$ cat src/rtl/conv_frame_ctrl_if.sv
// Pixel-stream bundle feeding the frame sequencer.
// Carries data-valid plus the column/row counters.
interface conv_frame_ctrl_if;
  logic        iDVAL;
  logic [10:0] iX_Cont;
  logic [10:0] iY_Cont;

  modport master (
    output iDVAL,
    output iX_Cont,
    output iY_Cont
  );

  modport slave (
    input iDVAL,
    input iX_Cont,
    input iY_Cont
  );
endinterface

$ cat src/rtl/conv_frame_ctrl.sv
// Frame sequencer for the Sobel edge path: switch debounce,
// SOF-aligned direction changes, warm-up masking, edge window.
module conv_frame_ctrl #(
  parameter int X_LO           = 10,
  parameter int X_HI           = 1269,
  parameter int Y_LO           = 10,
  parameter int Y_HI           = 939,
  parameter int DEB_CYCLES     = 50000,
  parameter int TIMEOUT_CYC    = 4000000,
  parameter int MASK_ON_SWITCH = 1
) (
  input  logic                 iCLK,
  input  logic                 iRST,
  input  logic                 iSW,
  conv_frame_ctrl_if.slave     pix,
  output logic                 oIsHorz,
  output logic                 oEdgeEn,
  output logic                 oModePend,
  output logic [15:0]          oFrameCnt,
  output logic [1:0]           oState
);

  typedef enum logic [1:0] {
    WAIT_SOF = 2'b00,
    WARM     = 2'b01,
    RUN      = 2'b10
  } state_t;

  localparam int DW = $clog2(DEB_CYCLES);
  localparam int TW = $clog2(TIMEOUT_CYC + 1);

  localparam logic [DW-1:0] DEB_MAX = DW'(DEB_CYCLES - 1);
  localparam logic [TW-1:0] TO_MAX  = TW'(TIMEOUT_CYC);

  localparam logic [10:0] XLO = 11'(X_LO);
  localparam logic [10:0] XHI = 11'(X_HI);
  localparam logic [10:0] YLO = 11'(Y_LO);
  localparam logic [10:0] YHI = 11'(Y_HI);

  state_t        state;
  state_t        stateNxt;
  logic          horzLd;
  logic          swMeta;
  logic          swSync;
  logic          swDeb;
  logic [DW-1:0] debCnt;
  logic [TW-1:0] toCnt;
  logic          timedOut;
  logic          sofArmed;
  logic          sof;
  logic          inWin;

  assign sof = pix.iDVAL
             && (pix.iX_Cont == 11'd0)
             && (pix.iY_Cont == 11'd0)
             && sofArmed;

  assign timedOut = (toCnt == TO_MAX);

  assign inWin = (pix.iX_Cont >= XLO)
              && (pix.iX_Cont <= XHI)
              && (pix.iY_Cont >= YLO)
              && (pix.iY_Cont <= YHI);

  assign oState = state;

  // two-flop synchroniser for the asynchronous switch
  always_ff @(posedge iCLK or negedge iRST) begin
    if (!iRST) begin
      swMeta <= 1'b0;
      swSync <= 1'b0;
    end else begin
      swMeta <= iSW;
      swSync <= swMeta;
    end
  end

  // accept the switch only after it has been stable long enough
  always_ff @(posedge iCLK or negedge iRST) begin
    if (!iRST) begin
      swDeb  <= 1'b0;
      debCnt <= '0;
    end else if (swSync == swDeb) begin
      debCnt <= '0;
    end else if (debCnt == DEB_MAX) begin
      swDeb  <= swSync;
      debCnt <= '0;
    end else begin
      debCnt <= debCnt + DW'(1);
    end
  end

  // one SOF per frame: re-armed once the row counter leaves 0
  always_ff @(posedge iCLK or negedge iRST) begin
    if (!iRST) begin
      sofArmed <= 1'b0;
    end else if (sof) begin
      sofArmed <= 1'b0;
    end else if (pix.iY_Cont != 11'd0) begin
      sofArmed <= 1'b1;
    end
  end

  // stream-lost detector, saturating
  always_ff @(posedge iCLK or negedge iRST) begin
    if (!iRST) begin
      toCnt <= '0;
    end else if (pix.iDVAL) begin
      toCnt <= '0;
    end else if (!timedOut) begin
      toCnt <= toCnt + TW'(1);
    end
  end

  // frame counter, counts every SOF regardless of state
  always_ff @(posedge iCLK or negedge iRST) begin
    if (!iRST) begin
      oFrameCnt <= 16'd0;
    end else if (sof) begin
      oFrameCnt <= oFrameCnt + 16'd1;
    end
  end

  // state, applied direction, pending flag and edge enable
  always_ff @(posedge iCLK or negedge iRST) begin
    if (!iRST) begin
      state     <= WAIT_SOF;
      oIsHorz   <= 1'b0;
      oModePend <= 1'b0;
      oEdgeEn   <= 1'b0;
    end else begin
      state     <= stateNxt;
      oModePend <= (swDeb != oIsHorz);
      oEdgeEn   <= (state == RUN) && inWin;
      if (horzLd) begin
        oIsHorz <= swDeb;
      end
    end
  end

  // next state; timeout outranks SOF once the stream was live
  always_comb begin
    stateNxt = state;
    horzLd   = 1'b0;
    unique case (state)
      WAIT_SOF: begin
        if (sof) begin
          stateNxt = WARM;
          horzLd   = 1'b1;
        end
      end
      WARM: begin
        if (timedOut) begin
          stateNxt = WAIT_SOF;
        end else if (sof) begin
          stateNxt = RUN;
          horzLd   = 1'b1;
        end
      end
      RUN: begin
        if (timedOut) begin
          stateNxt = WAIT_SOF;
        end else if (sof && (swDeb != oIsHorz)) begin
          horzLd   = 1'b1;
          stateNxt = (MASK_ON_SWITCH != 0) ? WARM : RUN;
        end
      end
      default: begin
        stateNxt = WAIT_SOF;
      end
    endcase
  end

endmodule

$ cat src/flat_wrapper.sv
// flat-port wrapper written by rule: the top's interface ports become plain ports
module conv_frame_ctrl_flat 
#(
  parameter int X_LO           = 10,
  parameter int X_HI           = 1269,
  parameter int Y_LO           = 10,
  parameter int Y_HI           = 939,
  parameter int DEB_CYCLES     = 50000,
  parameter int TIMEOUT_CYC    = 4000000,
  parameter int MASK_ON_SWITCH = 1
)
  (iCLK, iRST, iSW, oIsHorz, oEdgeEn, oModePend, oFrameCnt, oState, pix_iDVAL, pix_iX_Cont, pix_iY_Cont);
  conv_frame_ctrl_if pix_i ();
  input  logic iCLK;
  input  logic iRST;
  input  logic iSW;
  output logic oIsHorz;
  output logic oEdgeEn;
  output logic oModePend;
  output logic [15:0] oFrameCnt;
  output logic [1:0] oState;
  input wire logic [$bits(pix_i.iDVAL)-1:0] pix_iDVAL;
  input wire logic [$bits(pix_i.iX_Cont)-1:0] pix_iX_Cont;
  input wire logic [$bits(pix_i.iY_Cont)-1:0] pix_iY_Cont;
  assign pix_i.iDVAL = pix_iDVAL;
  assign pix_i.iX_Cont = pix_iX_Cont;
  assign pix_i.iY_Cont = pix_iY_Cont;
  conv_frame_ctrl #(.X_LO(X_LO), .X_HI(X_HI), .Y_LO(Y_LO), .Y_HI(Y_HI), .DEB_CYCLES(DEB_CYCLES), .TIMEOUT_CYC(TIMEOUT_CYC), .MASK_ON_SWITCH(MASK_ON_SWITCH)) u_core (.iCLK(iCLK), .iRST(iRST), .iSW(iSW), .pix(pix_i), .oIsHorz(oIsHorz), .oEdgeEn(oEdgeEn), .oModePend(oModePend), .oFrameCnt(oFrameCnt), .oState(oState));
endmodule
$ cat config.mk
export PLATFORM = asap7
export DESIGN_NAME = conv_frame_ctrl_flat
export DESIGN_NICKNAME = d
export VERILOG_FILES = /design/src/rtl/conv_frame_ctrl_if.sv /design/src/rtl/conv_frame_ctrl.sv /design/src/flat_wrapper.sv
export SDC_FILE = /design/constraint.sdc
export NUM_CORES = 1
export LEC_CHECK = 0
export ABC_AREA = 1
export BUFFER_PORTS_ARGS = -buffer_cell BUFx2_ASAP7_75t_R
export CORE_MARGIN = 0.75
export CORE_UTILIZATION = 50
export CORNER = WC
export DETAILED_ROUTE_END_ITERATION = 10
export PLACE_DENSITY = 0.71
export REMOVE_ABC_BUFFERS = 1
export SETUP_SLACK_MARGIN = 15.0
export SKIP_CTS_REPAIR_TIMING = 1
export SLEW_MARGIN = 10
export SYNTH_ARGS = -nofsm -noshare
export SYNTH_HDL_FRONTEND = slang
export SYNTH_SLANG_ARGS = --single-unit
$ cat constraint.sdc
# times in ps, capacitances in fF
create_clock -name iCLK -period 570 [get_ports iCLK]
set_input_delay 171 -clock iCLK [delete_from_list [all_inputs] [get_ports iCLK]]
set_output_delay 171 -clock iCLK [all_outputs]
set_load 2 [all_outputs]
==> results of run 1 <==
-- power by group through the flow --
stage                     Sequential [uW]  Combinational, uW  Clock, uW
after CTS                            64.2               15.2       80.0
after detailed placement             66.1               15.2          0
after global routing                 64.3               16.4       83.1
after floorplan                      66.0               8.95          0
final                                64.2               15.2       78.4
after global placement               66.1               15.0          0
-- routing by layer --
| metal | track usage | up-vias | wire [um] | share of wire |
|---|---|---|---|---|
| M4 | 0.0225 | 27 | 80 | 0.086 |
| M2 | 0.188 | 2122 | 358 | 0.38 |
| M5 | 0.0244 | 0 | 21 | 0.023 |
| M3 | 0.165 | 165 | 471 | 0.51 |
| M7 | 0 | - | 0 | 0 |
| M6 | 0 | 0 | 0 | 0 |
| M1 | - | 1533 | - | - |
-- worst paths after layout --
check | start | to | slack [ps] | depth (start not counted)
setup / recovery | u_core.oState[0] | oState[0] | 88 | 2
hold / removal | u_core.swMeta | u_core.swSync | 67 | 1
setup reg to reg | u_core.toCnt[0] | u_core.toCnt[16] | 107 | 8
hold reg to reg | u_core.swMeta | u_core.swSync | 67 | 1
max in group asynchronous | iRST | u_core.oFrameCnt[9] | 320 | 2
min in group asynchronous | iRST | u_core.toCnt[18] | 111 | 1
-- logic make-up (layout without fill, tap and decap cells) --
logic type	count (synthesis)	count (layout)	synth area share
other	1	63	0.000760
xor gates and xnor gates	10	10	0.0279
buffers and inverters	77	138	0.0677
AOI/OAI and AO/OA	60	60	0.115
and+or+nand+nor	220	220	0.374
DFF	63	63	0.415
-- metrics by stage --
stage / hold WS, ps / power [uW] / cells / util / setup slack [ps]
2_1_floorplan: 67.2 / 74.9 / 489 / - / 72.3
3_3_place_gp: 67.6 / 81.1 / 616 / 0.583 / 42.4
3_5_place_dp: 68.2 / 81.3 / 616 / 0.583 / 36.4
4_1_cts: 67.8 / 159 / 632 / 0.599 / 85.6
5_1_grt: 70.0 / 164 / 632 / 0.599 / 71.5
6_report: 67.4 / 158 / 632 / 0.599 / 88.3
-- placed cells by master, fill, tap and decap left out, types with 3 or more instances in the layout --
cell type and instances:
NOR3x1_ASAP7_75t_R 6, AND2x2_ASAP7_75t_R 19, TIEHIx1_ASAP7_75t_R 63, XOR2x2_ASAP7_75t_R 10
NOR2x2_ASAP7_75t_R 5, INVx1_ASAP7_75t_R 69, AND4x1_ASAP7_75t_R 3, OAI21x1_ASAP7_75t_R 17
BUFx4_ASAP7_75t_R 9, INVx3_ASAP7_75t_R 3, OA21x2_ASAP7_75t_R 14, NAND2x1_ASAP7_75t_R 62
NOR2x1_ASAP7_75t_R 59, NAND3x1_ASAP7_75t_R 11, OR3x1_ASAP7_75t_R 10, NAND2x2_ASAP7_75t_R 3
DFFASRHQNx1_ASAP7_75t_R 63, AO21x1_ASAP7_75t_R 12, BUFx2_ASAP7_75t_R 47, AND3x1_ASAP7_75t_R 31
AOI21x1_ASAP7_75t_R 13, OR4x1_ASAP7_75t_R 7
-- critical path, stage by stage (launching register included) --
cell,delay (ps)
DFFASRHQNx1_ASAP7_75t_R,109
INVx1_ASAP7_75t_R,60
BUFx2_ASAP7_75t_R,51
-- sequential cells by signal (all words and copies together) (netlist names) --
signal,flops
u_core.oFrameCnt,16
u_core.swMeta,1
u_core.oIsHorz,1
u_core.toCnt,22
u_core.oState,2
u_core.sofArmed,1
u_core.swDeb,1
u_core.oEdgeEn,1
u_core.debCnt,16
u_core.swSync,1
u_core.oModePend,1
-- final cells by class --
cell class,count,area share
multi-input combinational,290,0.440
tie,63,0.0409
sequential,63,0.354
timing repair buffer,49,0.0538
inverter,73,0.0506
clock buffer,12,0.0218
tap,78,0.0337
clock inverter,4,0.00476
==> impl_table.tex, run 1 <==
\begin{tabular}{lr}
\hline
Metric & Value \\
\hline
\multicolumn{2}{l}{\textbf{Worst setup path}} \\
Critical path launch point type & flop \\
Arrival time at the worst endpoint & slightly above 300 ps \\
Worst-path maximum fanout & 6 \\
CP Capture Type & output port \\
Setup Crit Path Kind & flop to output port \\
Critical Path RT & 399 ps \\
\multicolumn{2}{l}{\textbf{Timing}} \\
Maximum clock frequency & 2080 MHz \\
Summed negative setup slack over all endpoints & 0 ps \\
Slew of the pin with the lowest slew margin & roughly 210 ps \\
Largest clock skew in the final design & 6.21 ps \\
Relative max-transition margin & 0.334 \\
Final setup viols & 0 \\
Post-route fraction of the period consumed by the critical path & 0.845 \\
Setup repair after global routing missed its margin & no \\
Tmin final & 482 ps \\
Final hold violation count & 0 \\
Fin. max-slew vios & 0 \\
\multicolumn{2}{l}{\textbf{Final layout}} \\
Final Instance Area & 67.4 sq um \\
Antenna diodes & 0 \\
Total of fill cells in the finished design & 622 \\
Share of layout cells above drive strength 1 & 0.226 \\
Number of nets at the end of the flow & about 580 \\
Combined area of the multi-input logic cells & 29.7 sq um \\
Sequential cell area & 23.9 sq um \\
Synth-to-Final Area Change & 17.3\% \\
\multicolumn{2}{l}{\textbf{Clock network}} \\
Maximum buffer depth of the clock tree & 2 \\
Clock transition at the registers of the reported paths & 34 ps \\
CTS tree & built \\
Number of clock sinks & 63 \\
H-tree lvl count & 3 \\
Inserted Clock Buffers & 9 \\
Buffer cell driving the clock tree root & BUFx4\_ASAP7\_75t\_R \\
Clock latency reported for the late side of the worst-skew pair & 91 ps \\
\multicolumn{2}{l}{\textbf{Power and ir drop}} \\
Proportion of power drawn by combinational gates & 0.096 \\
Part of the total power dissipated in sequential elements & 0.407 \\
Clock Power Share & 0.497 \\
Internal & 108 uW \\
Leak & 0.674 uW \\
Switching Fraction & 0.312 \\
Power density normalized to cell area & $\sim$2300 nW/um\^{}2 \\
Switching component of the power & 49.3 uW \\
Peak supply drop & 0.00158 V \\
\multicolumn{2}{l}{\textbf{Synthesis}} \\
Leading cell types by total area after synthesis & DFFASRHQNx1\_ASAP7\_75t\_R 42\%, NAND2x1\_ASAP7\_75t\_R 9.4\%, NOR2x1\_ASAP7\_75t\_R 9.0\% \\
Commonest cells in the netlist & 69 x INVx1\_ASAP7\_75t\_R, 63 x DFFASRHQNx1\_ASAP7\_75t\_R, 62 x NAND2x1\_ASAP7\_75t\_R \\
Most instantiated flip-flop cell in the synthesis netlist & DFFASRHQNx1\_ASAP7\_75t\_R \\
Yosys top cell by area & DFFASRHQNx1\_ASAP7\_75t\_R \\
Avg Inst Size Synth & 0.133 sq um \\
Portion of synthesized cell area occupied by the leading cell type & 0.415 \\
Total number of yosys warnings & 1 \\
Synthesized instance count & 431 \\
Flip-flop and latch count after synthesis & 63 \\
Synth cell types & 31 \\
Post-Synthesis Cell Area & 57.5 sq um \\
Fraction of registers with async set/reset & 1.00 \\
Most common cell in the netlist & INVx1\_ASAP7\_75t\_R \\
Sequential share of the synthesized area & 0.415 \\
\multicolumn{2}{l}{\textbf{Route}} \\
Total routed wirelength & approximately 930 um \\
Vias post-DR & about 3800 \\
Number of antenna-violating nets in the routed design & 0 \\
DRC viols & 0 \\
Average wire length per cell after detail routing & 1.47 um \\
Total iterations of the first detailed-routing run & 3 \\
Detail-routed via count per cell & 6.09 \\
Iteration-0 DRC count of the detailed router & 99 \\
\multicolumn{2}{l}{\textbf{Flow run}} \\
Number of max-cap violations & 0 \\
\multicolumn{2}{l}{\textbf{Placed design}} \\
DP Wirelength & between 700 and 800 um \\
Cell area after placement & between 60 and 70 sq um \\
Gp weighted congestion & approximately 0.54 \\
Number of port buffers & 46 \\
\multicolumn{2}{l}{\textbf{Die}} \\
Vertical extent of the die & roughly 12 um \\
Core Area & 113 sq um \\
Site row count & 39 \\
Number of top-level design ports & 47 \\
Horizontal die dimension & 12.2 um \\
Area of the die & 149 sq um \\
Effective utilization at floorplan & 0.511 \\
\multicolumn{2}{l}{\textbf{GRT}} \\
Overall overflow remaining after global route & 0 \\
GR Util All Layers & 0.0815 \\
Wire length of the first global-routing pass & approximately 1600 um \\
Vias in the first global route & 3753 \\
Maximum number of pins on one net before global-route repair & 44 \\
\multicolumn{2}{l}{\textbf{Run status}} \\
Result of the run & completed \\
\multicolumn{2}{l}{\textbf{Worst hold path}} \\
Worst min-delay path category & flop to flop \\
\hline
\end{tabular}
(Power assumes the default switching activity.)
==> inputs of run 2 (changes only) <==
==> constraint.sdc (replaced) <==
# times in ps, capacitances in fF
create_clock -name iCLK -period 500 [get_ports iCLK]
set_input_delay 150 -clock iCLK [delete_from_list [all_inputs] [get_ports iCLK]]
set_output_delay 150 -clock iCLK [all_outputs]
set_load 2 [all_outputs]
==> run 2 against run 1 <==
Net effect:
- clock skew is 0.28 ps lower
- sequential share of layout area shrank 0.42 points
- setup slack worse by 52 ps
- first-iteration DRC count fell by 18%
- global-route usage grew 0.21 points
- critical path type unchanged
- critical endpoint unchanged
- largest power group unchanged
==> impl_table.tex, run 2 (synthesis gave the netlist of run 1 again) <==
\begin{tabular}{lr}
\hline
Metric & Value \\
\hline
\multicolumn{2}{l}{\textbf{Clock network}} \\
Maximum buffer depth of the clock tree & 2 (unchanged) \\
Inserted Clock Buffers & 9 (unchanged) \\
Buffer cell driving the clock tree root & BUFx4\_ASAP7\_75t\_R \\
Clock latency reported for the late side of the worst-skew pair & 90 ps (about the same) \\
Clock transition at the registers of the reported paths & 32 ps (-2 ps) \\
CTS tree & built \\
H-tree lvl count & 3 (unchanged) \\
Number of clock sinks & 63 (unchanged) \\
\multicolumn{2}{l}{\textbf{Worst setup path}} \\
CP Capture Type & output port \\
CP Buf/Inv Count & 2 (unchanged) \\
Worst path depth & 2 (unchanged) \\
Max stage delay cell, worst path & DFFASRHQNx1\_ASAP7\_75t\_R \\
Worst-path maximum fanout & 6 (unchanged) \\
Reg-to-Reg Start & u\_core.debCnt[0] \\
Arrival time at the worst endpoint & 314 ps (+3 ps) \\
Endpoint of the worst register-to-register path & u\_core.debCnt[15] \\
Reg-to-reg slack, setup & 55 ps (-52 ps) \\
Critical Path RT & 350 ps (-49 ps) \\
Critical path launch point type & flop \\
Start point of the critical path & u\_core.oState[0] \\
Register-to-Register Path Depth & 8 (unchanged) \\
Sequence of cells on the critical path & INVx1 > BUFx2 \\
Cell family with the largest share of critical-path delay & flip-flops \\
Setup Crit Path Kind & flop to output port \\
Max incr delay on CP & 112 ps (+3 ps) \\
\multicolumn{2}{l}{\textbf{Final layout}} \\
Cell Count, Final, Fillers Out & 641 (+1.4\%) \\
Largest reg by FF count & u\_core.toCnt \\
Top Registers & u\_core.toCnt x22, u\_core.debCnt x16, u\_core.oFrameCnt x16 \\
Sequential cell area & 23.9 sq um (unchanged) \\
Antenna diodes & 0 (unchanged) \\
Total of fill cells in the finished design & 607 (-2.4\%) \\
Flip-flop count of the largest register after layout & 22 (unchanged) \\
Most common library cell in the layout ignoring fill and taps & INVx1\_ASAP7\_75t\_R \\
Most frequent cells in the layout & 69 x INVx1\_ASAP7\_75t\_R, 63 x DFFASRHQNx1\_ASAP7\_75t\_R, 63 x TIEHIx1\_ASAP7\_75t\_R \\
Share of layout cells above drive strength 1 & 0.238 (+0.0124) \\
Number of nets at the end of the flow & 584 (+1.6\%) \\
Combined area of the multi-input logic cells & 29.7 sq um (unchanged) \\
Synth-to-Final Area Change & 18.7\% \\
Post-route core utilization & 0.606 (+0.00712) \\
\multicolumn{2}{l}{\textbf{Timing}} \\
Final setup viols & 0 (unchanged) \\
Maximum clock frequency & 2160 MHz \\
Summed negative setup slack over all endpoints & 0 ps (unchanged) \\
Setup repair after global routing missed its margin & no \\
Post-route fraction of the period consumed by the critical path & 0.927 \\
Slew of the pin with the lowest slew margin & 188 ps (-25.5 ps) \\
Tmin final & 464 ps \\
Relative max-transition margin & 0.414 (+0.0798) \\
Worst-case setup margin in the final layout & 36.5 ps (-51.8 ps) \\
Largest clock skew in the final design & 5.93 ps (-0.284 ps) \\
Final hold violation count & 0 (unchanged) \\
Fin. max-slew vios & 0 (unchanged) \\
\multicolumn{2}{l}{\textbf{Route}} \\
DRC viols & 0 (unchanged) \\
Vias post-DR & 3859 (+0.31\%) \\
Iteration-0 DRC count of the detailed router & 81 (-18\%) \\
Average wire length per cell after detail routing & 1.48 um (+0.61\%) \\
Detail-routed via count per cell & 6.02 (-1.1\%) \\
Total routed wirelength & 951 um (+2.0\%) \\
Total iterations of the first detailed-routing run & 2 (-1) \\
Number of antenna-violating nets in the routed design & 0 (unchanged) \\
\multicolumn{2}{l}{\textbf{Placed design}} \\
Gp weighted congestion & 0.549 (+1.4\%) \\
Pre-CTS setup slack & 9.49 ps (-26.9 ps) \\
Cell count after placement & 625 (+1.5\%) \\
Number of port buffers & 46 (unchanged) \\
DP Wirelength & 752 um (+4.3\%) \\
\multicolumn{2}{l}{\textbf{GRT}} \\
GR Util All Layers & 0.0836 (+0.00208) \\
Maximum number of pins on one net before global-route repair & 40 (-9.1\%) \\
Overall overflow remaining after global route & 0 (unchanged) \\
Vias in the first global route & 3804 (+1.4\%) \\
Wire length of the first global-routing pass & 1650 um (+2.5\%) \\
\multicolumn{2}{l}{\textbf{Power and ir drop}} \\
Switching component of the power & 53.4 uW (+8.3\%) \\
Leak & 0.692 uW (+2.6\%) \\
Internal & 131 uW (+21\%) \\
Part of the total power dissipated in sequential elements & 0.394 (-0.013) \\
Peak supply drop & 0.00132 V (-17\%) \\
Clock Power Share & 0.506 (+0.009) \\
Proportion of power drawn by combinational gates & 0.100 (+0.004) \\
Switching Fraction & 0.289 (-0.0238) \\
Power density normalized to cell area & 2710 nW/um\^{}2 (+16\%) \\
\multicolumn{2}{l}{\textbf{Run status}} \\
Result of the run & completed \\
\multicolumn{2}{l}{\textbf{Flow run}} \\
Number of max-cap violations & 0 (unchanged) \\
\multicolumn{2}{l}{\textbf{Die}} \\
Effective utilization at floorplan & 0.511 (unchanged) \\
Horizontal die dimension & 12.2 um (unchanged) \\
Number of top-level design ports & 47 (unchanged) \\
Vertical extent of the die & 12.2 um (unchanged) \\
Core Area & 113 sq um (unchanged) \\
Site row count & 39 (unchanged) \\
Area of the die & 149 sq um (unchanged) \\
\multicolumn{2}{l}{\textbf{Worst hold path}} \\
Startpoint of the worst hold path & iSW \\
Worst min-delay path category & input port to flop \\
Endpoint of the worst hold path & u\_core.swMeta \\
Cells on Worst Hold Path & 1 (unchanged) \\
\hline
\end{tabular}
[run 2: cell types whose count changed in the layout (fill, tap and decap cells not counted), sizes merged]
cell	before	now
BUF	61	73
INV	77	74
[run 2: cell type report]
cell class | count | share of cell area
Inverter | 73 | 0.0500
Tie cell | 63 | 0.0404
Timing Repair Buffer | 58 | 0.0632
Clock inverter | 1 | 0.00128
Tap cell | 78 | 0.0333
Sequential cell | 63 | 0.350
Multi-Input combinational cell | 290 | 0.435
Clock buffer | 15 | 0.0267
[run 2: worst max-delay path by stage]
stage                                     end
after floorplan           u_core.oFrameCnt[4]
after global routing                oState[0]
after global placement    u_core.oFrameCnt[4]
final                               oState[0]
after CTS                           oState[0]
after detailed placement  u_core.oFrameCnt[4]
[run 2: worst reg2reg max path, stage delays in order (launching register included)]
cell and delay, ps:
DFFASRHQNx1_ASAP7_75t_R 106, OR2x2_ASAP7_75t_R 53, NOR2x1_ASAP7_75t_R 39, AND3x1_ASAP7_75t_R 65, NAND2x1_ASAP7_75t_R 31, INVx1_ASAP7_75t_R 37
NAND2x1_ASAP7_75t_R 31, AND2x2_ASAP7_75t_R 39, NOR2x1_ASAP7_75t_R 16
[run 2: per-stage QoR]
step	hold WS [ps]	area, sq um	total power [uW]
floorplan	67.2	59.7	85.3
global placement	67.7	66.3	93.1
detailed placement	70.0	66.3	93.3
CTS	56.1	68.2	187
global route	50.6	68.2	192
finish	57.2	68.2	185
[run 2: per-layer routing]
layer	GRT usage	part of all wire	vias to the layer above	wire length, um
M1	-	-	1551	-
M2	0.193	0.40	2117	385
M3	0.167	0.49	164	469
M4	0.0246	0.077	27	73
M5	0.0247	0.023	0	22
M6	0	0	0	0
M7	0	0	-	0
[run 2: power by group through the flow]
| stage | registers (uW) | clock network [uW] | logic [uW] |
|---|---|---|---|
| after global placement | 74.9 | 0 | 18.2 |
| after floorplan | 75.2 | 0 | 10.1 |
| after global routing | 72.9 | 99.0 | 19.8 |
| after detailed placement | 74.9 | 0 | 18.4 |
| after CTS | 72.9 | 95.4 | 18.5 |
| final | 72.9 | 93.7 | 18.5 |
